Note: the PDK is modified. The flow below ran on ASAP7 with modified .lib files, in which the cells' delays, pin capacitances and power were randomly rescaled. The results are therefore not those of the original ASAP7. The other PDK files (.lef, .gds, wire RC) are unchanged.

### config.mk
export PLATFORM = asap7
export DESIGN_NAME = imem_loader
export DESIGN_NICKNAME = d
export VERILOG_FILES = /design/src/rtl/imem_loader.sv
export SDC_FILE = /design/constraint.sdc
export NUM_CORES = 1
export LEC_CHECK = 0
export BC_NLDM_LIB_FILES = /design/modified/asap7sc7p5t_AO_RVT_FF_nldm_211120.lib /design/modified/asap7sc7p5t_INVBUF_RVT_FF_nldm_220122.lib /design/modified/asap7sc7p5t_OA_RVT_FF_nldm_211120.lib /design/modified/asap7sc7p5t_SIMPLE_RVT_FF_nldm_211120.lib /design/modified/asap7sc7p5t_SEQ_RVT_FF_nldm_220123.lib
export BUFFER_PORTS_ARGS = -buffer_cell BUFx4_ASAP7_75t_R
export CAP_MARGIN = 20
export CORE_MARGIN = 1.2
export CORE_UTILIZATION = 37
export CORNER = BC
export CTS_CLUSTER_SIZE = 10
export DETAILED_ROUTE_END_ITERATION = 16
export PLACE_DENSITY = 0.62
export SLEW_MARGIN = 20
export SYNTH_ARGS = -nofsm -noshare
export SYNTH_HDL_FRONTEND = slang
export SYNTH_SLANG_ARGS = --single-unit
### constraint.sdc
# times in ps, capacitances in fF
create_clock -name clk -period 300 [get_ports clk]
set_input_delay 15 -clock clk [delete_from_list [all_inputs] [get_ports clk]]
set_output_delay 15 -clock clk [all_outputs]
set_load 1 [all_outputs]
### src/rtl/imem_loader.sv
// ============================================================================
// Module      : imem_loader
// Description : Y86-64 instruction encoder; serializes one decoded instruction
//               into instruction memory, one byte per cycle.
// Revision    : 1.0 - initial release
// ============================================================================
`default_nettype none

module imem_loader #(
  parameter int MEM_SIZE = 1024
) (
  input  logic        clk,
  input  logic        reset,
  input  logic        set_pc,
  input  logic [63:0] set_addr,
  input  logic        in_valid,
  output logic        in_ready,
  input  logic [3:0]  in_icode,
  input  logic [3:0]  in_ifun,
  input  logic [3:0]  in_rA,
  input  logic [3:0]  in_rB,
  input  logic [63:0] in_valC,
  output logic        mem_we,
  output logic [63:0] mem_addr,
  output logic [7:0]  mem_wdata,
  output logic [63:0] wr_ptr,
  output logic [2:0]  stat,
  output logic [31:0] instr_count
);

  typedef enum logic [0:0] {S_IDLE = 1'b0, S_EMIT = 1'b1} state_t;

  localparam logic [2:0]  C_SAOK      = 3'd1;
  localparam logic [2:0]  C_SADR      = 3'd2;
  localparam logic [2:0]  C_SINS      = 3'd3;
  localparam logic [64:0] C_MEM_LIMIT = 65'(MEM_SIZE);

  state_t      state_q, state_d;
  logic [3:0]  ra_q, ra_d;
  logic [3:0]  rb_q, rb_d;
  logic [63:0] valc_q, valc_d;
  logic        nr_q, nr_d;
  logic [3:0]  len_q, len_d;
  logic [3:0]  idx_q, idx_d;
  logic        mem_we_q, mem_we_d;
  logic [63:0] mem_addr_q, mem_addr_d;
  logic [7:0]  mem_wdata_q, mem_wdata_d;
  logic [63:0] wr_ptr_q, wr_ptr_d;
  logic [2:0]  stat_q, stat_d;
  logic [31:0] count_q, count_d;

  logic        w_nr;
  logic        w_nv;
  logic [3:0]  w_len;
  logic [64:0] w_end;
  logic [2:0]  w_vidx;
  logic [7:0]  w_byte;

  assign in_ready    = (state_q == S_IDLE) && !set_pc && !reset;
  assign mem_we      = mem_we_q;
  assign mem_addr    = mem_addr_q;
  assign mem_wdata   = mem_wdata_q;
  assign wr_ptr      = wr_ptr_q;
  assign stat        = stat_q;
  assign instr_count = count_q;

  always_comb begin
    w_nr = 1'b0;
    w_nv = 1'b0;
    case (in_icode)
      4'd2, 4'd6, 4'd10, 4'd11: w_nr = 1'b1;
      4'd3, 4'd4, 4'd5: begin
        w_nr = 1'b1;
        w_nv = 1'b1;
      end
      4'd7, 4'd8: w_nv = 1'b1;
      default: ;
    endcase
  end

  assign w_len = 4'd1 + {3'b000, w_nr} + (w_nv ? 4'd8 : 4'd0);
  // 65-bit sum so a pointer near 2^64 cannot wrap past the bounds check
  assign w_end = {1'b0, wr_ptr_q} + {61'd0, w_len};

  // valC byte index relative to the current output byte; wraps mod 8 by design
  assign w_vidx = idx_q[2:0] - 3'd1 - {2'b00, nr_q};
  assign w_byte = (nr_q && idx_q == 4'd1) ? {ra_q, rb_q} : valc_q[{w_vidx, 3'b000} +: 8];

  always_comb begin
    state_d     = state_q;
    ra_d        = ra_q;
    rb_d        = rb_q;
    valc_d      = valc_q;
    nr_d        = nr_q;
    len_d       = len_q;
    idx_d       = idx_q;
    mem_we_d    = 1'b0;
    mem_addr_d  = mem_addr_q;
    mem_wdata_d = mem_wdata_q;
    wr_ptr_d    = wr_ptr_q;
    stat_d      = stat_q;
    count_d     = count_q;
    unique case (state_q)
      S_IDLE: begin
        if (set_pc) begin
          wr_ptr_d = set_addr;
        end else if (in_valid) begin
          if (in_icode > 4'd11) begin
            stat_d = C_SINS;
          end else if (w_end > C_MEM_LIMIT) begin
            stat_d = C_SADR;
          end else begin
            stat_d      = C_SAOK;
            state_d     = S_EMIT;
            ra_d        = in_rA;
            rb_d        = in_rB;
            valc_d      = in_valC;
            nr_d        = w_nr;
            len_d       = w_len;
            idx_d       = 4'd1;
            mem_we_d    = 1'b1;
            mem_addr_d  = wr_ptr_q;
            mem_wdata_d = {in_icode, in_ifun};
          end
        end
      end
      S_EMIT: begin
        wr_ptr_d = wr_ptr_q + 64'd1;
        if (idx_q == len_q) begin
          state_d = S_IDLE;
          count_d = count_q + 32'd1;
        end else begin
          mem_we_d    = 1'b1;
          mem_addr_d  = wr_ptr_q + 64'd1;
          mem_wdata_d = w_byte;
          idx_d       = idx_q + 4'd1;
        end
      end
      default: state_d = S_IDLE;
    endcase
  end

  always_ff @(posedge clk) begin
    if (reset) begin
      state_q     <= S_IDLE;
      ra_q        <= 4'd0;
      rb_q        <= 4'd0;
      valc_q      <= 64'd0;
      nr_q        <= 1'b0;
      len_q       <= 4'd0;
      idx_q       <= 4'd0;
      mem_we_q    <= 1'b0;
      mem_addr_q  <= 64'd0;
      mem_wdata_q <= 8'd0;
      wr_ptr_q    <= 64'd0;
      stat_q      <= C_SAOK;
      count_q     <= 32'd0;
    end else begin
      state_q     <= state_d;
      ra_q        <= ra_d;
      rb_q        <= rb_d;
      valc_q      <= valc_d;
      nr_q        <= nr_d;
      len_q       <= len_d;
      idx_q       <= idx_d;
      mem_we_q    <= mem_we_d;
      mem_addr_q  <= mem_addr_d;
      mem_wdata_q <= mem_wdata_d;
      wr_ptr_q    <= wr_ptr_d;
      stat_q      <= stat_d;
      count_q     <= count_d;
    end
  end

endmodule

`default_nettype wire
### asap7_excerpts/config.mk
# Some lines of asap7/config.mk
# The design's config.mk overrides what is set with ?=.
export DONT_USE_CELLS          = *x1p*_ASAP7* *xp*_ASAP7*
export DONT_USE_CELLS          += SDF* ICG*
export IO_PLACER_H             ?= M4
export IO_PLACER_V             ?= M5
export PLACE_DENSITY ?= 0.60
export MIN_ROUTING_LAYER       ?= M2
export MIN_CLK_ROUTING_LAYER   ?= M4
export MAX_ROUTING_LAYER       ?= M7
### asap7_excerpts/tech.lef
# Some lines of asap7/lef/asap7_tech_1x_201209.lef
LAYER M2
  TYPE ROUTING ;
  DIRECTION HORIZONTAL ;
  WIDTH 0.018 ;
  PITCH 0.045 0.036 ;
END M2
LAYER M3
  TYPE ROUTING ;
  DIRECTION VERTICAL ;
  PITCH 0.036 ;
  WIDTH 0.018 ;
END M3
LAYER M4
  TYPE ROUTING ;
  DIRECTION HORIZONTAL ;
  PITCH 0.048 ;
  WIDTH 0.024 ;
END M4
LAYER M5
  TYPE ROUTING ;
  DIRECTION VERTICAL ;
  PITCH 0.048 ;
  WIDTH 0.024 ;
END M5
LAYER M6
  TYPE ROUTING ;
  DIRECTION HORIZONTAL ;
  PITCH 0.064 ;
  WIDTH 0.032 ;
END M6
LAYER M7
  TYPE ROUTING ;
  DIRECTION VERTICAL ;
  PITCH 0.064 ;
  WIDTH 0.032 ;
  TYPE ROUTING ;
  DIRECTION VERTICAL ;
END M7
# Some lines of asap7/lef/asap7sc7p5t_28_R_1x_220121a.lef
SITE asap7sc7p5t
  CLASS CORE ;
  SIZE 0.054 BY 0.270 ;
END asap7sc7p5t
### asap7_excerpts/setRC.tcl
# Some lines of asap7/setRC.tcl
# Resistance in kohm and capacitance in fF, per um of wire. Final timing uses extracted values instead.
set_layer_rc -layer M2 -resistance 4.62311E-02 -capacitance 1.84542E-01
set_layer_rc -layer M3 -resistance 3.63251E-02 -capacitance 1.53955E-01
set_layer_rc -layer M4 -resistance 2.03083E-02 -capacitance 1.89434E-01
set_layer_rc -layer M5 -resistance 1.93005E-02 -capacitance 1.71593E-01
set_layer_rc -layer M6 -resistance 1.18619E-02 -capacitance 1.76146E-01
set_layer_rc -layer M7 -resistance 1.25311E-02 -capacitance 1.47030E-01
set_wire_rc -signal -resistance 3.23151E-02 -capacitance 1.73323E-01
set_wire_rc -clock -resistance 5.13971E-02 -capacitance 1.44549E-01
### asap7_excerpts/modified/cells.lib
/* Modified .lib (not the original ASAP7 values) */
/* An excerpt, not the whole library; the values are the modified ones that the flow read. It holds,
   for a selection of cell families, the type with the most instances after synthesis of run 1. It
   also covers part of the worst setup path after layout of run 1. Delay tables are given for some
   arcs of that path, cut to the rows and columns near its slews and loads. Further tables are
   examples, with their first few index points only. Units and nominal conditions, the same in each
   file, are given once. Everything else is left out. */
/* /design/modified/asap7sc7p5t_AO_RVT_FF_nldm_211120.lib (modified) */
library (asap7sc7p5t_AO_RVT_FF_nldm_211120) {
  delay_model : table_lookup;
  capacitive_load_unit (1,ff);
  leakage_power_unit : "1pW";
  time_unit : "1ps";
  voltage_unit : "1V";
  input_threshold_pct_fall : 50;
  input_threshold_pct_rise : 50;
  nom_voltage : 0.77;
  output_threshold_pct_fall : 50;
  output_threshold_pct_rise : 50;
  slew_lower_threshold_pct_fall : 10;
  slew_lower_threshold_pct_rise : 10;
  slew_upper_threshold_pct_fall : 90;
  slew_upper_threshold_pct_rise : 90;
  lu_table_template (delay_template_7x7_x1) {
    variable_1 : input_net_transition;
    variable_2 : total_output_net_capacitance;
  }
  cell (AO21x1_ASAP7_75t_R) {
    area : 0.08748;
    leakage_power () {
      value : 68.8927;
    }
    pin (Y) {
      direction : output;
      function : "(A1 * A2) + (B)";
      timing () {
        related_pin : "A1";
        timing_sense : positive_unate;
        timing_type : combinational;
        cell_rise (delay_template_7x7_x1) {
          index_1 ("5, 10");
          index_2 ("0.72, 1.44");
          values ( \
            "10.0905, 11.952", \
            "10.809, 12.6735" \
          );
        }
      }
    }
    pin (A1) {
      direction : input;
      capacitance : 0.644808;
    }
    pin (A2) {
      direction : input;
      capacitance : 0.65954;
    }
    pin (B) {
      direction : input;
      capacitance : 0.659842;
    }
  }
}
/* /design/modified/asap7sc7p5t_INVBUF_RVT_FF_nldm_220122.lib (modified) */
library (asap7sc7p5t_INVBUF_RVT_FF_nldm_211120) {
  lu_table_template (delay_template_7x7_x1) {
    variable_1 : input_net_transition;
    variable_2 : total_output_net_capacitance;
  }
  power_lut_template (power_template_7x7_x1) {
    variable_1 : input_transition_time;
    variable_2 : total_output_net_capacitance;
  }
  cell (BUFx2_ASAP7_75t_R) {
    area : 0.0729;
    leakage_power () {
      value : 101.765;
    }
    pin (Y) {
      direction : output;
      function : "A";
      internal_power () {
        related_pin : "A";
        rise_power (power_template_7x7_x1) {
          index_1 ("5, 10, 20");
          index_2 ("1.44, 2.88");
          values ( \
            "0.389781, 0.407569", \
            "0.378114, 0.393603", \
            "0.368208, 0.379029" \
          );
        }
      }
    }
    pin (A) {
      direction : input;
      capacitance : 0.519338;
    }
  }
  cell (BUFx6f_ASAP7_75t_R) {
    area : 0.1458;
    pin (Y) {
      direction : output;
      function : "A";
      timing () {
        related_pin : "A";
        timing_sense : positive_unate;
        timing_type : combinational;
        cell_rise (delay_template_7x7_x1) {
          index_1 ("5, 10, 20, 40, 80");
          index_2 ("2.88, 5.76, 11.52");
          values ( \
            "8.3847, 9.65873, 11.8619", \
            "9.5664, 10.834, 13.018", \
            "11.4678, 12.7501, 14.9435", \
            "14.0727, 15.3909, 17.6393", \
            "17.4509, 18.8473, 21.1708" \
          );
        }
      }
    }
    pin (A) {
      direction : input;
      capacitance : 1.19984;
    }
  }
  cell (INVx1_ASAP7_75t_R) {
    area : 0.04374;
    leakage_power () {
      value : 45.6627;
    }
    pin (Y) {
      direction : output;
      function : "!A";
      timing () {
        related_pin : "A";
        timing_sense : negative_unate;
        timing_type : combinational;
        cell_rise (delay_template_7x7_x1) {
          index_1 ("5, 10, 20");
          index_2 ("0.72, 1.44");
          values ( \
            "3.34624, 4.6186", \
            "4.2985, 5.70207", \
            "5.64612, 7.51049" \
          );
        }
      }
    }
    pin (A) {
      direction : input;
      capacitance : 0.724739;
    }
  }
}
/* /design/modified/asap7sc7p5t_OA_RVT_FF_nldm_211120.lib (modified) */
library (asap7sc7p5t_OA_RVT_FF_nldm_211120) {
  lu_table_template (delay_template_7x7_x1) {
    variable_1 : input_net_transition;
    variable_2 : total_output_net_capacitance;
  }
  power_lut_template (power_template_7x7_x1) {
    variable_1 : input_transition_time;
    variable_2 : total_output_net_capacitance;
  }
  cell (OA211x2_ASAP7_75t_R) {
    area : 0.11664;
    leakage_power () {
      value : 93.3895;
    }
    pin (Y) {
      direction : output;
      function : "(A1 * B * C) + (A2 * B * C)";
      timing () {
        related_pin : "A1";
        timing_sense : positive_unate;
        timing_type : combinational;
        cell_rise (delay_template_7x7_x1) {
          index_1 ("5, 10, 20");
          index_2 ("1.44, 2.88");
          values ( \
            "12.7769, 14.6807", \
            "13.7139, 15.5546", \
            "15.518, 17.4033" \
          );
        }
      }
      internal_power () {
        related_pin : "C";
        when : "(!A1 * A2 * B)";
        rise_power (power_template_7x7_x1) {
          index_1 ("5, 10, 20");
          index_2 ("1.44, 2.88");
          values ( \
            "0.268477, 0.275495", \
            "0.265987, 0.272768", \
            "0.262897, 0.268626" \
          );
        }
      }
    }
    pin (A1) {
      direction : input;
      capacitance : 0.395051;
    }
    pin (A2) {
      direction : input;
      capacitance : 0.416406;
    }
    pin (B) {
      direction : input;
      capacitance : 0.319022;
    }
    pin (C) {
      direction : input;
      capacitance : 0.326501;
    }
  }
}
/* /design/modified/asap7sc7p5t_SIMPLE_RVT_FF_nldm_211120.lib (modified) */
library (asap7sc7p5t_SIMPLE_RVT_FF_nldm_250407) {
  lu_table_template (delay_template_7x7) {
    variable_1 : input_net_transition;
    variable_2 : total_output_net_capacitance;
  }
  cell (AND3x1_ASAP7_75t_R) {
    area : 0.08748;
    cell_leakage_power : 58.6789;
    leakage_power () {
      value : 58.6789;
    }
    pin (Y) {
      direction : output;
      function : "(A * B * C)";
    }
    pin (A) {
      direction : input;
      capacitance : 0.561857;
    }
    pin (B) {
      direction : input;
      capacitance : 0.526704;
    }
    pin (C) {
      direction : input;
      capacitance : 0.555059;
    }
  }
  cell (AND5x1_ASAP7_75t_R) {
    area : 0.11664;
    pin (Y) {
      direction : output;
      function : "(A * B * C * D * E)";
      timing () {
        related_pin : "A";
        timing_sense : positive_unate;
        timing_type : combinational;
        cell_rise (delay_template_7x7) {
          index_1 ("5, 10");
          index_2 ("5.76, 11.52");
          values ( \
            "24.3742, 34.412", \
            "25.0998, 35.1304" \
          );
        }
      }
    }
    pin (A) {
      direction : input;
      capacitance : 0.486572;
    }
    pin (B) {
      direction : input;
      capacitance : 0.448094;
    }
    pin (C) {
      direction : input;
      capacitance : 0.446878;
    }
    pin (D) {
      direction : input;
      capacitance : 0.446601;
    }
    pin (E) {
      direction : input;
      capacitance : 0.481948;
    }
  }
  cell (NAND2x1_ASAP7_75t_R) {
    area : 0.08748;
    cell_leakage_power : 102.232;
    leakage_power () {
      value : 102.232;
    }
    pin (Y) {
      direction : output;
      function : "(!A) + (!B)";
    }
    pin (A) {
      direction : input;
      capacitance : 0.766076;
    }
    pin (B) {
      direction : input;
      capacitance : 0.76719;
    }
  }
  cell (NAND3x2_ASAP7_75t_R) {
    area : 0.2916;
    pin (Y) {
      direction : output;
      function : "(!A) + (!B) + (!C)";
      timing () {
        related_pin : "B";
        timing_sense : negative_unate;
        timing_type : combinational;
        cell_fall (delay_template_7x7) {
          index_1 ("10, 20, 40");
          index_2 ("2.88, 5.76");
          values ( \
            "10.1113, 13.3293", \
            "11.6796, 15.3619", \
            "13.7974, 18.266" \
          );
        }
      }
    }
    pin (A) {
      direction : input;
      capacitance : 2.05268;
    }
    pin (B) {
      direction : input;
      capacitance : 2.00287;
    }
    pin (C) {
      direction : input;
      capacitance : 1.85828;
    }
  }
  cell (NOR2x1_ASAP7_75t_R) {
    area : 0.08748;
    cell_leakage_power : 41.2856;
    leakage_power () {
      value : 41.2856;
    }
    pin (Y) {
      direction : output;
      function : "(!A * !B)";
      timing () {
        related_pin : "A";
        timing_sense : negative_unate;
        timing_type : combinational;
        cell_rise (delay_template_7x7) {
          index_1 ("5, 10");
          index_2 ("0.72, 1.44, 2.88");
          values ( \
            "4.73646, 6.05516, 8.63438", \
            "5.58723, 6.94802, 9.54015" \
          );
        }
      }
    }
    pin (A) {
      direction : input;
      capacitance : 1.00228;
    }
    pin (B) {
      direction : input;
      capacitance : 1.01585;
    }
  }
  cell (OR3x1_ASAP7_75t_R) {
    area : 0.08748;
    cell_leakage_power : 67.7102;
    leakage_power () {
      value : 67.7102;
    }
    pin (Y) {
      direction : output;
      function : "(A) + (B) + (C)";
    }
    pin (A) {
      direction : input;
      capacitance : 0.68638;
    }
    pin (B) {
      direction : input;
      capacitance : 0.643846;
    }
    pin (C) {
      direction : input;
      capacitance : 0.678581;
    }
  }
  cell (OR5x1_ASAP7_75t_R) {
    area : 0.11664;
    pin (Y) {
      direction : output;
      function : "(A) + (B) + (C) + (D) + (E)";
      timing () {
        related_pin : "A";
        timing_sense : positive_unate;
        timing_type : combinational;
        cell_fall (delay_template_7x7) {
          index_1 ("10, 20");
          index_2 ("0.72, 1.44, 2.88");
          values ( \
            "24.271, 27.2619, 32.1035", \
            "26.6301, 29.6203, 34.4517" \
          );
        }
      }
    }
    pin (A) {
      direction : input;
      capacitance : 0.595707;
    }
    pin (B) {
      direction : input;
      capacitance : 0.548602;
    }
    pin (C) {
      direction : input;
      capacitance : 0.546498;
    }
    pin (D) {
      direction : input;
      capacitance : 0.546924;
    }
    pin (E) {
      direction : input;
      capacitance : 0.589731;
    }
  }
  cell (TIELOx1_ASAP7_75t_R) {
    area : 0.04374;
    cell_leakage_power : 2.42719;
    leakage_power () {
      value : 2.42719;
    }
    pin (L) {
      direction : output;
      function : "0";
    }
  }
  cell (XNOR2x2_ASAP7_75t_R) {
    area : 0.16038;
    cell_leakage_power : 155.909;
    leakage_power () {
      value : 155.909;
    }
    pin (Y) {
      direction : output;
      function : "(A * B) + (!A * !B)";
      timing () {
        related_pin : "A";
        timing_sense : non_unate;
        timing_type : combinational;
        cell_rise (delay_template_7x7) {
          index_1 ("10, 20");
          index_2 ("1.44, 2.88");
          values ( \
            "24.2987, 26.8215", \
            "26.5433, 29.0629" \
          );
        }
      }
    }
    pin (A) {
      direction : input;
      capacitance : 0.984838;
    }
    pin (B) {
      direction : input;
      capacitance : 0.923049;
    }
  }
}
/* /design/modified/asap7sc7p5t_SEQ_RVT_FF_nldm_220123.lib (modified) */
library (asap7sc7p5t_SEQ_RVT_FF_nldm_220123) {
  lu_table_template (delay_template_7x7) {
    variable_1 : input_net_transition;
    variable_2 : total_output_net_capacitance;
  }
  power_lut_template (passive_power_template_7x1) {
    variable_1 : input_transition_time;
  }
  cell (DFFHQNx1_ASAP7_75t_R) {
    area : 0.2916;
    leakage_power () {
      value : 179.331;
    }
    pin (QN) {
      direction : output;
      function : "IQN";
      timing () {
        related_pin : "CLK";
        timing_sense : non_unate;
        timing_type : rising_edge;
        cell_fall (delay_template_7x7) {
          index_1 ("5, 10");
          index_2 ("1.44, 2.88");
          values ( \
            "31.4943, 36.5776", \
            "32.839, 37.9236" \
          );
        }
      }
    }
    pin (CLK) {
      direction : input;
      capacitance : 0.428048;
      internal_power () {
        when : "(!D * !QN)";
        fall_power (passive_power_template_7x1) {
          index_1 ("5, 10");
          values ( \
            "1.05841, 1.04987" \
          );
        }
      }
    }
    pin (D) {
      direction : input;
      capacitance : 0.509507;
    }
    ff (IQN,IQNN) {
      clocked_on : "CLK";
      next_state : "!D";
    }
  }
}
(results with the modified .lib)
# The excerpt's cells in the synthesized netlist of run 1

Instances and area:

| library cell     | number | area of all instances (um^2) |
|---|---|---|
| BUFx2            | 276    | 20.120 |
| DFFHQNx1         | 250    | 72.900 |
| INVx1            | 232    | 10.148 |
| OA211x2          | 152    | 17.729 |
| NAND2x1          | 134    | 11.722 |
| AO21x1           | 116    | 10.148 |
| OR3x1            | 115    | 10.060 |
| AND3x1           | 100    | 8.748 |
| NOR2x1           | 51     | 4.461 |
| XNOR2x2          | 33     | 5.293 |
| OR5x1            | 27     | 3.149 |
| AND5x1           | 9      | 1.050 |
| NAND3x2          | 1      | 0.292 |
| BUFx6f           | 1      | 0.146 |
| TIELOx1          | 1      | 0.044 |
| other types (26) | 510    | 59.180 |
| all cells        | 2008   | 235.190 |

# Slew, load and delay along the final worst setup path of run 1

Extracted parasitics: loads include the wires, and delays are computed at the effective capacitance, not at the whole load.

Path kind: register -> register
Clock arrival at the launching flip-flop: 53.5 ps

Arcs:

| library cell | pins      | transitions  | wire delay to the input (ps) | slew at the input (ps) | load capacitance (fF) | arc delay (ps) |
|---|---|---|---|---|---|---|
| DFFHQNx1     | CLK -> QN | rise -> fall | 0.0                          | 6.2                    | 1.55                  | 32.2 |
| OR4x1        | D -> Y    | fall -> fall | 0.1                          | 15.8                   | 2.19                  | 30.4 |
| OR3x1        | B -> Y    | fall -> fall | 0.4                          | 16.9                   | 1.64                  | 23.4 |
| OR5x1        | A -> Y    | fall -> fall | 0.2                          | 13.0                   | 1.59                  | 28.4 |
| OR3x1        | C -> Y    | fall -> fall | 0.1                          | 15.2                   | 1.61                  | 23.1 |
| OR4x1        | A -> Y    | fall -> fall | 0.1                          | 12.4                   | 2.22                  | 27.0 |
| XNOR2x2      | A -> Y    | fall -> rise | 0.3                          | 17.1                   | 0.55                  | 24.3 |
| AND5x1       | A -> Y    | rise -> rise | 0.0                          | 7.0                    | 0.95                  | 16.3 |
| AND4x2       | A -> Y    | rise -> rise | 0.1                          | 8.4                    | 3.35                  | 17.8 |
| NAND3x2      | B -> Y    | rise -> fall | 0.8                          | 12.0                   | 5.16                  | 12.8 |
| BUFx3        | A -> Y    | fall -> fall | 0.8                          | 19.4                   | 2.36                  | 13.2 |
| NAND2x2      | B -> Y    | fall -> rise | 0.2                          | 5.8                    | 5.46                  | 13.1 |
| BUFx6f       | A -> Y    | rise -> rise | 0.3                          | 30.4                   | 6.90                  | 13.4 |
| BUFx6f       | A -> Y    | rise -> rise | 3.3                          | 13.6                   | 5.24                  | 10.8 |
| OA211x2      | A1 -> Y   | rise -> rise | 1.4                          | 8.3                    | 0.59                  | 12.3 |

Data arrival time: 360.2 ps
Required time: 342.8 ps
Setup slack: -17.3 ps

(results with the modified .lib)
==> flow_summary.json, run 1 <==
{
  "status": "finished, violations left",
  "violations": "negative setup slack",
  "drt_iter0_markers": 602,
  "core-area_um2": 625.1,
  "p_seq_frac": 0.419,
  "synthesis.nets": 2156,
  "place.gp.congestion": 0.6491,
  "combPwrFrac": 0.164,
  "dpl.hpwl_um": 6148,
  "area_delta_synth_final_pct": 42.14,
  "cts-root-buf": "BUFx8",
  "swShare": 0.1572,
  "avgSynthCellArea_um2": 0.1171,
  "ys_ff_latch": 250,
  "arrival_ps": 360,
  "layout-drive-gt1-share": 0.5678,
  "h-tree-depth": 1,
  "synthTopCellsByArea": "DFFHQNx1 (31%), BUFx2 (8.6%), OA211x2 (7.5%), NAND2x1 (5.0%), OA21x2 (4.5%)",
  "n_antenna_cell": 0,
  "grt_pass1_wl_um": 12370,
  "rsz0062_at_grt": "yes",
  "portBuffers": 319,
  "die_area_um2": 762.4,
  "dp.cells": 2517,
  "worstMarginPinSlew_ps": 254.8,
  "final_cell_mix": "BUFx2 (462), BUFx4 (325), DFFHQNx1 (248), BUFx3 (234), INVx1 (230)",
  "die_height_um": 27.61,
  "drt-pass1-iter-count": 4,
  "cp.required_ps": 343,
  "synth-seq-area-share": 0.3100,
  "route.vias.total": 23396,
  "drc_errors": 0,
  "setup_viol": 154,
  "powerDensity_nw_per_um2": 13570,
  "finalWirelength_um": 8715,
  "power_switching_w": 0.0007131,
  "pwr-share-clk": 0.417,
  "ys.flop_type": "DFFHQNx1",
  "period_minus_slack_ps": 317.3,
  "worstSetupEndpointType": "flop",
  "mappedNetlistArea_um2": 235.2,
  "synth_top_area_share": 0.3100,
  "num_io_pins": 321,
  "hold_class": "in2reg",
  "vias_per_cell": 7.604,
  "worst_clock_skew_ps": 7.543,
  "grt_max_degree": 70,
  "cts-buffers-inserted": 28,
  "fin_util": 0.5348,
  "finalHoldViolCount": 0,
  "rows": 92,
  "cts.sinks": 250,
  "slew_headroom": 0.2038,
  "vdd_drop_max_mv": 6.230,
  "postSynth.asyncResetShare": 0,
  "grt_use_total": 0.1289,
  "setup_ws_ps": -17.34,
  "fin_cells": 3077,
  "layout.nets": 2994,
  "yosys.area.top_type": "DFFHQNx1",
  "final_common_cell": "BUFx2",
  "final.setup.tns_ps": -1671,
  "startpoint_type": "flop",
  "syn_inst": 2008,
  "grt_overflow_total": 0,
  "wl_per_cell_um": 2.832,
  "cts_max_path_buffers": 3,
  "grt_pass1_vias": 21072,
  "initial_core_util": 0.3763,
  "finalMaxSlewViolations": 0,
  "clkLatencyLatePin_ps": 58,
  "antenna_left": 0,
  "synth.distinct_cells": 41,
  "fp.dieW_um": 27.61,
  "clk_pin_slew_ps": 6,
  "maxCapViolations": 0,
  "cts_tree": "built",
  "synth_warnings": 1,
  "max_freq_mhz": 3151,
  "critPathMaxFanout": 10,
  "post-route-period-util": 1.058,
  "crit_type": "reg2reg",
  "power.internal_w": 0.003823,
  "power.leakage_nw": 275.8
}
## power by group through the flow
stage / Clock, W / Combinational (W) / Sequential, W
CTS: 0.00191 / 0.000730 / 0.00190
floorplan: 0 / 0.000277 / 0.00193
detailed placement: 0 / 0.000528 / 0.00193
finish: 0.00189 / 0.000744 / 0.00190
global placement: 0 / 0.000527 / 0.00193
global route: 0.00195 / 0.000762 / 0.00190
## state kept, by name (all words and copies together), names as in the netlist
| register | cells |
|---|---|
| stat | 2 |
| mem_addr | 64 |
| ra_q | 4 |
| wr_ptr | 64 |
| valc_q | 64 |
| mem_wdata | 8 |
| idx_q | 4 |
| len_q | 3 |
| instr_count | 32 |
| rb_q | 4 |
| mem_we | 1 |
## layout make-up
class,count,area [um2]
fill,3068,290.8
multi-input combinational,1242,135.6
timing repair buffer,1091,99.81
sequential,250,72.93
inverter,232,10.18
clock buffer,29,8.617
tap,231,6.736
clock inverter,1,0.4374
tie,1,0.04374
## per-layer routing
metal	share of wire	up-vias	routed length [um]	track usage
M1	-	8572	-	-
M2	0.37	12543	3234	0.3006
M3	0.44	1983	3853	0.2417
M4	0.15	296	1279	0.05992
M5	0.039	2	342	0.03013
M6	0.00046	0	4	0
M7	0	-	0	0
## path summary, 6_finish.rpt
| kind | start | to | slack, ps | cells after the start |
|---|---|---|---|---|
| min | set_addr[29] | wr_ptr[29] | 3 | 6 |
| min reg2reg | instr_count[25] | instr_count[25] | 37 | 2 |
| max | wr_ptr[36] | mem_addr[52] | -17 | 14 |
| max reg2reg | wr_ptr[36] | mem_addr[52] | -17 | 14 |
## what timing repair did
item                                    in CTS  in global routing
pin swaps                                   42                 50
setup buffers                               21                 31
hold endpoints to repair                   153                  3
resized for setup                           44                 91
hold buffers                               458                  3
cloned                                       5                 16
endpoints found under the setup margin     154                157
## synth_stat cells (2+ instances only)
library cell	instances
BUFx2	276
DFFHQNx1	250
INVx1	232
OA211x2	152
NAND2x1	134
AO21x1	116
OR3x1	115
OA21x2	103
AND3x1	100
OR2x2	73
OR4x1	69
OAI21x1	67
NOR2x1	51
AO221x1	46
XNOR2x2	33
AND2x2	27
OR5x1	27
AOI211x1	25
AOI21x1	21
AND4x1	16
OA22x2	10
AND5x1	9
AO22x1	6
AOI22x1	6
BUFx3	6
AO31x2	4
AO32x1	4
XNOR2x1	4
AOI221x1	3
NOR3x1	3
OA222x2	3
OA31x2	3
XOR2x2	3
AO222x2	2
NAND3x1	2
XOR2x1	2
## worst max-delay path, cell delays in order, from the launching register on
cell and delay [ps]:
DFFHQNx1 32, OR4x1 30, OR3x1 23, OR5x1 28, OR3x1 23, OR4x1 27
XNOR2x2 24, AND5x1 16, AND4x2 18, NAND3x2 13, BUFx3 13, NAND2x2 13
BUFx6f 13, BUFx6f 11, OA211x2 12
## cells by family after synthesis
group	share of synthesized area
other	0.0001860
and+or+nand+nor	0.2454
buffers and inverters	0.1315
xor gates and xnor gates	0.02901
DFF	0.3100
AOI/OAI and AO/OA	0.2839
## per-stage QoR
stage	setup WS, ps	hold WS (ps)	total power [W]	area, um2
floorplan	-23.50	16.09	0.002204	241.6
global placement	-11.27	31.13	0.002459	278.7
detailed placement	-11.72	31.54	0.002460	278.7
CTS	-11.45	0.03948	0.004537	325.6
global route	-23.08	0.003851	0.004605	334.3
finish	-17.34	2.608	0.004536	334.3
(Power assumes the default switching activity.)
==> run 2: changes to the inputs <==
CORE_MARGIN = 2   (was 1.2)
MAX_ROUTING_LAYER = M5   (was not set)
(results with the modified .lib)
==> run 2 against run 1 <==
Effect of this change:
- the flow still finishes with violations (negative setup slack)
- clock skew increased by 1.7 ps
- non-clock buffer count unchanged
- cell count about the same
- register-to-register slack improved by 3 ps
- worst setup slack improved by 2.9 ps
- clock-buffer cell count increased by 1
- wire length increased by 1.6%
- sequential cell count unchanged
- critical path depth unchanged
- largest power group unchanged
- highest routed layer is now M5
==> flow_summary.json, run 2 (synthesis gave the netlist of run 1 again) <==
{
  "layout-drive-gt1-share": 0.5704,
  "die_height_um": 29.21,
  "setup_viol": 150,
  "dp.cells": 2524,
  "drt-pass1-iter-count": 4,
  "min_path_cells": 5,
  "crit_type": "reg2reg",
  "period_minus_slack_ps": 314.4,
  "multi_input_area_um2": 136.0,
  "worst_clock_skew_ps": 9.292,
  "max_freq_mhz": 3181,
  "hold_class": "in2reg",
  "drc_errors": 0,
  "route.vias.total": 23159,
  "cts-root-buf": "BUFx8",
  "cp.required_ps": 344,
  "finalHoldViolCount": 0,
  "power.leakage_nw": 273.1,
  "finalMaxSlewViolations": 0,
  "fillers": 3075,
  "vias_per_cell": 7.524,
  "setup_ws_ps": -14.41,
  "violations": "negative setup slack",
  "startpoint_type": "flop",
  "slew_headroom": 0.1647,
  "place.gp.congestion": 0.7721,
  "grt_pass1_vias": 21123,
  "n_antenna_cell": 0,
  "arrival_ps": 358,
  "grt_use_total": 0.1537,
  "fin_cells": 3078,
  "area_delta_synth_final_pct": 41.92,
  "rows": 92,
  "reg2reg_depth": 14,
  "clkLatencyLatePin_ps": 59,
  "final_cell_mix": "BUFx2 (478), BUFx4 (323), DFFHQNx1 (248), BUFx3 (237), INVx1 (230)",
  "cts_tree": "built",
  "cts.sinks": 250,
  "post-route-period-util": 1.048,
  "grt_overflow_total": 0,
  "fp.dieW_um": 29.21,
  "worstMarginPinSlew_ps": 267.3,
  "vdd_drop_max_mv": 5.815,
  "finalWirelength_um": 8856,
  "grt_max_degree": 107,
  "status": "finished, violations left",
  "dpl.hpwl_um": 6437,
  "worstSetupEndpointType": "flop",
  "critPathMaxFanout": 11,
  "maxCapViolations": 0,
  "h-tree-depth": 1,
  "antenna_left": 0,
  "cts-buffers-inserted": 28,
  "clk_pin_slew_ps": 7,
  "seqCellArea_um2": 72.93,
  "rsz0062_at_grt": "yes",
  "wl_per_cell_um": 2.877,
  "portBuffers": 319,
  "initial_core_util": 0.3771,
  "drt_iter0_markers": 614,
  "num_io_pins": 321,
  "cts_max_path_buffers": 3,
  "layout.nets": 2994,
  "pre_cts_ws_ps": -14.43,
  "core-area_um2": 623.7,
  "final_common_cell": "BUFx2",
  "grt_pass1_wl_um": 12720,
  "powerDensity_nw_per_um2": 13640,
  "die_area_um2": 853.3
}
==> run 2: cell count changes in the layout (fill, tap and decap cells not counted), sizes merged <==
| cell | before | now |
|---|---|---|
| BUF | 1120 | 1121 |
==> run 2: final timing paths <==
check	startpoint	to	slack (ps)
max	wr_ptr[36]	mem_addr[54]	-14
min	in_valC[57]	valc_q[57]	3
max reg2reg	wr_ptr[36]	mem_addr[54]	-14
min reg2reg	instr_count[24]	instr_count[25]	36
==> run 2: metal layers <==
metal	share of wire	track usage	routed length, um
M2	0.37	0.2731	3256
M3	0.45	0.2222	3943
M4	0.14	0.05007	1250
M5	0.046	0.03334	406
M6	0	-	0
M7	0	-	0
==> run 2: worst max-delay path, cell delays in order, from the launching register on <==
cell and delay, ps:
DFFHQNx1 32, OR4x1 30, OR3x1 23, OR5x1 29
OR3x1 23, OR4x1 27, XNOR2x2 25, AND5x1 16
AND4x2 18, NAND3x2 14, BUFx6f 14, NAND2x2 9
BUFx3 15, BUFx6f 10, OA211x2 13
==> run 2: per-stage QoR <==
step	setup TNS [ps]	utilization	area, um2	hold slack (ps)	power [W]
after floorplan	-2208	-	241.6	16.09	0.002204
after global placement	-1127	0.4482	279.6	30.39	0.002458
after detailed placement	-1126	0.4482	279.6	30.55	0.002458
after CTS	-764.8	0.5295	330.2	0.07160	0.004543
after global routing	-1986	0.5351	333.8	-1.494	0.004621
final	-1355	0.5351	333.8	3.030	0.004552
==> run 2: where the power goes <==
| part | leakage (nW) | switching, W | internal, W |
|---|---|---|---|
| logic | 214 | 0.000215 | 0.000537 |
| registers | 48.8 | 0.0000186 | 0.00188 |
| clock network | 10.6 | 0.000480 | 0.00142 |
| total | 273 | 0.000714 | 0.00384 |
==> run 2: area by class of cell <==
class / instances / share of cell area
clock buffers: 30 / 0.02603
clock inverters: 1 / 0.001310
inverters: 232 / 0.03049
multi-input cells: 1242 / 0.4073
flip-flops and latches: 250 / 0.2185
well taps: 231 / 0.02018
tie cells: 1 / 0.0001310
repair buffers: 1091 / 0.2960
==> run 2: repair_timing <==
item | in CTS | in global routing
hold buffers | 474 | 0
hold endpoints to repair | 150 | 0
setup buffers | 24 | 16
pin swaps | 52 | 39
resized for setup | 76 | 35
endpoints found under the setup margin | 151 | 157
gates cloned | 8 | 6
==> run 3: changes to the inputs <==
CTS_CLUSTER_SIZE = not set   (was 10)
HOLD_SLACK_MARGIN = 12.0   (was not set)
(results with the modified .lib)
==> run 3 against run 2 <==
Effect of this change:
- the flow still finishes with violations (negative setup slack)
- critical path depth up 1
- clock skew down 2.6 ps
- highest routed layer unchanged
- sequential share of layout area hardly changed
- non-clock buffer count grew 32
- hold slack improved by 9.2 ps
- combinational power grew 2%
- clock power shrank 27%
- cell area about the same
- global-route usage hardly changed
==> flow_summary.json, run 3 (synthesis gave the netlist of run 1 again) <==
{
  "status": "finished, violations left",
  "violations": "negative setup slack",
  "fin_util": 0.5356,
  "crit_type": "reg2reg",
  "crit_slowest_cell": "DFFHQNx1",
  "route.vias.total": 23479,
  "vdd_drop_max_mv": 5.558,
  "finalMaxSlewViolations": 0,
  "worstSetupEndpointType": "flop",
  "die_area_um2": 853.3,
  "wl_per_cell_um": 2.871,
  "hold_end": "wr_ptr[37]",
  "finalHoldWorstSlack_ps": 12.22,
  "worstMarginPinSlew_ps": 252.4,
  "final.setup.tns_ps": -2038,
  "arrival_ps": 357,
  "h-tree-depth": 1,
  "cts-root-buf": "BUFx8",
  "core-area_um2": 623.7,
  "cts-buffers-inserted": 16,
  "fp.dieW_um": 29.21,
  "maxCapViolations": 0,
  "rows": 92,
  "vias_per_cell": 7.559,
  "cp.required_ps": 337,
  "clkLatencyLatePin_ps": 50,
  "hold_start": "set_addr[37]",
  "drt_iter0_markers": 617,
  "min_path_cells": 5,
  "initial_core_util": 0.3771,
  "final_cell_mix": "BUFx2 (514), BUFx4 (324), DFFHQNx1 (248), INVx1 (230), BUFx3 (223)",
  "hold_class": "in2reg",
  "layout-drive-gt1-share": 0.5736,
  "grt_pass1_vias": 21072,
  "m4_usage": 0.04869,
  "fin_cells": 3106,
  "reg2reg_setup_slack_ps": -19,
  "design_area_um2": 334.1,
  "dpl_cell_area_um2": 279.6,
  "grt_overflow_total": 0,
  "max_freq_mhz": 3133,
  "setup_viol": 153,
  "fillers": 3127,
  "cts_tree": "built",
  "worst_clock_skew_ps": 6.662,
  "drc_errors": 0,
  "slowest_delay_ps": 34,
  "clk_pin_slew_ps": 14,
  "antenna_left": 0,
  "portBuffers": 319,
  "grt_use_total": 0.1535,
  "dp.cells": 2524,
  "cts.sinks": 250,
  "m2_usage": 0.2759,
  "setup_ws_ps": -19.22,
  "period_minus_slack_ps": 319.2,
  "final_common_cell": "BUFx2",
  "busiest_layer": "M2",
  "startpoint_type": "flop",
  "num_io_pins": 321,
  "area_delta_synth_final_pct": 42.04,
  "finalWirelength_um": 8917,
  "finalHoldViolCount": 0,
  "place.gp.congestion": 0.7721,
  "power.leakage_nw": 274.0,
  "slew_headroom": 0.2112,
  "dpl.hpwl_um": 6437,
  "die_height_um": 29.21,
  "grt_max_degree": 107,
  "post-route-period-util": 1.064,
  "powerDensity_nw_per_um2": 12080,
  "n_antenna_cell": 0,
  "layout.nets": 3014,
  "critPathMaxFanout": 6,
  "grt_pass1_wl_um": 12730,
  "drt-pass1-iter-count": 4,
  "regToRegStartpoint": "wr_ptr[37]",
  "cts_max_path_buffers": 3,
  "rr_endpoint": "rb_q[1]",
  "m3_usage": 0.2236,
  "crit_chain": "OR4x1, OR3x1, OR5x1, OR3x1, OR4x1, XNOR2x2, AND5x1, AND4x2, NAND3x2, BUFx6f, BUFx6f, BUFx12f, BUFx12f, NAND2x2, OA211x2",
  "reg2reg_depth": 15,
  "rsz0062_at_grt": "yes"
}
-- run 3: changes by cell type in the layout (fill, tap and decap cells not counted), sizes merged --
cell / change
BUF: +23
INV: +6
CKINVDC: -1
-- run 3: timing repair --
item / 4_1_cts / 5_1_grt
cloned: 9 / 8
setup buffers: 16 / 13
endpoints found under the hold margin: 152 / 1
hold buffers: 513 / 1
pin swaps: 42 / 36
gates resized for setup: 57 / 72
setup endpoints to repair: 145 / 158
-- run 3: power breakdown --
part,internal (W),switching [W],leakage (nW)
clock network,0.000945,0.000441,7.23
registers,0.00186,0.0000186,48.8
logic,0.000550,0.000219,218
-- run 3: area by class of cell --
class,count,area (um2),area share
Timing Repair Buffer,1123,102.1,0.3055
Tap cell,231,6.736,0.02016
Sequential cell,250,72.93,0.2183
Tie cell,1,0.04374,0.0001309
Clock inverter,6,0.5249,0.001571
Clock buffer,21,5.774,0.01728
Inverter,232,10.18,0.03046
Multi-Input combinational cell,1242,135.8,0.4066
-- run 3: stage by stage --
stage / total power (W) / setup WS [ps]
2_1_floorplan: 0.002204 / -23.50
3_3_place_gp: 0.002458 / -12.39
3_5_place_dp: 0.002458 / -14.43
4_1_cts: 0.004033 / -10.33
5_1_grt: 0.004091 / -21.38
6_report: 0.004037 / -19.22
-- run 3: critical path, delay by kind of cell, from the launching register on --
family	cells	cell delay (ps)
buffers and inverters	4	43
AND/OR/NAND/NOR	9	186
flip-flops	1	34
XOR/XNOR	1	25
AO/OA/AOI/OAI	1	13
-- run 3: worst max-delay path by stage --
stage / cells after the start / startpoint / to / slack (ps)
6_report: 15 / wr_ptr[37] / rb_q[1] / -19
5_1_grt: 15 / wr_ptr[36] / mem_addr[7] / -21
4_1_cts: 14 / wr_ptr[37] / rb_q[1] / -10
3_5_place_dp: 11 / len_q[1] / instr_count[31] / -14
3_3_place_gp: 13 / wr_ptr[25] / ra_q[1] / -12
2_1_floorplan: 11 / idx_q[3] / instr_count[31] / -24
-- run 3: layer usage --
layer / vias up / wire length, um
M1: 8622 / -
M2: 12548 / 3300
M3: 2018 / 3983
M4: 291 / 1265
M5: 0 / 366
M6: 0 / 0
M7: - / 0
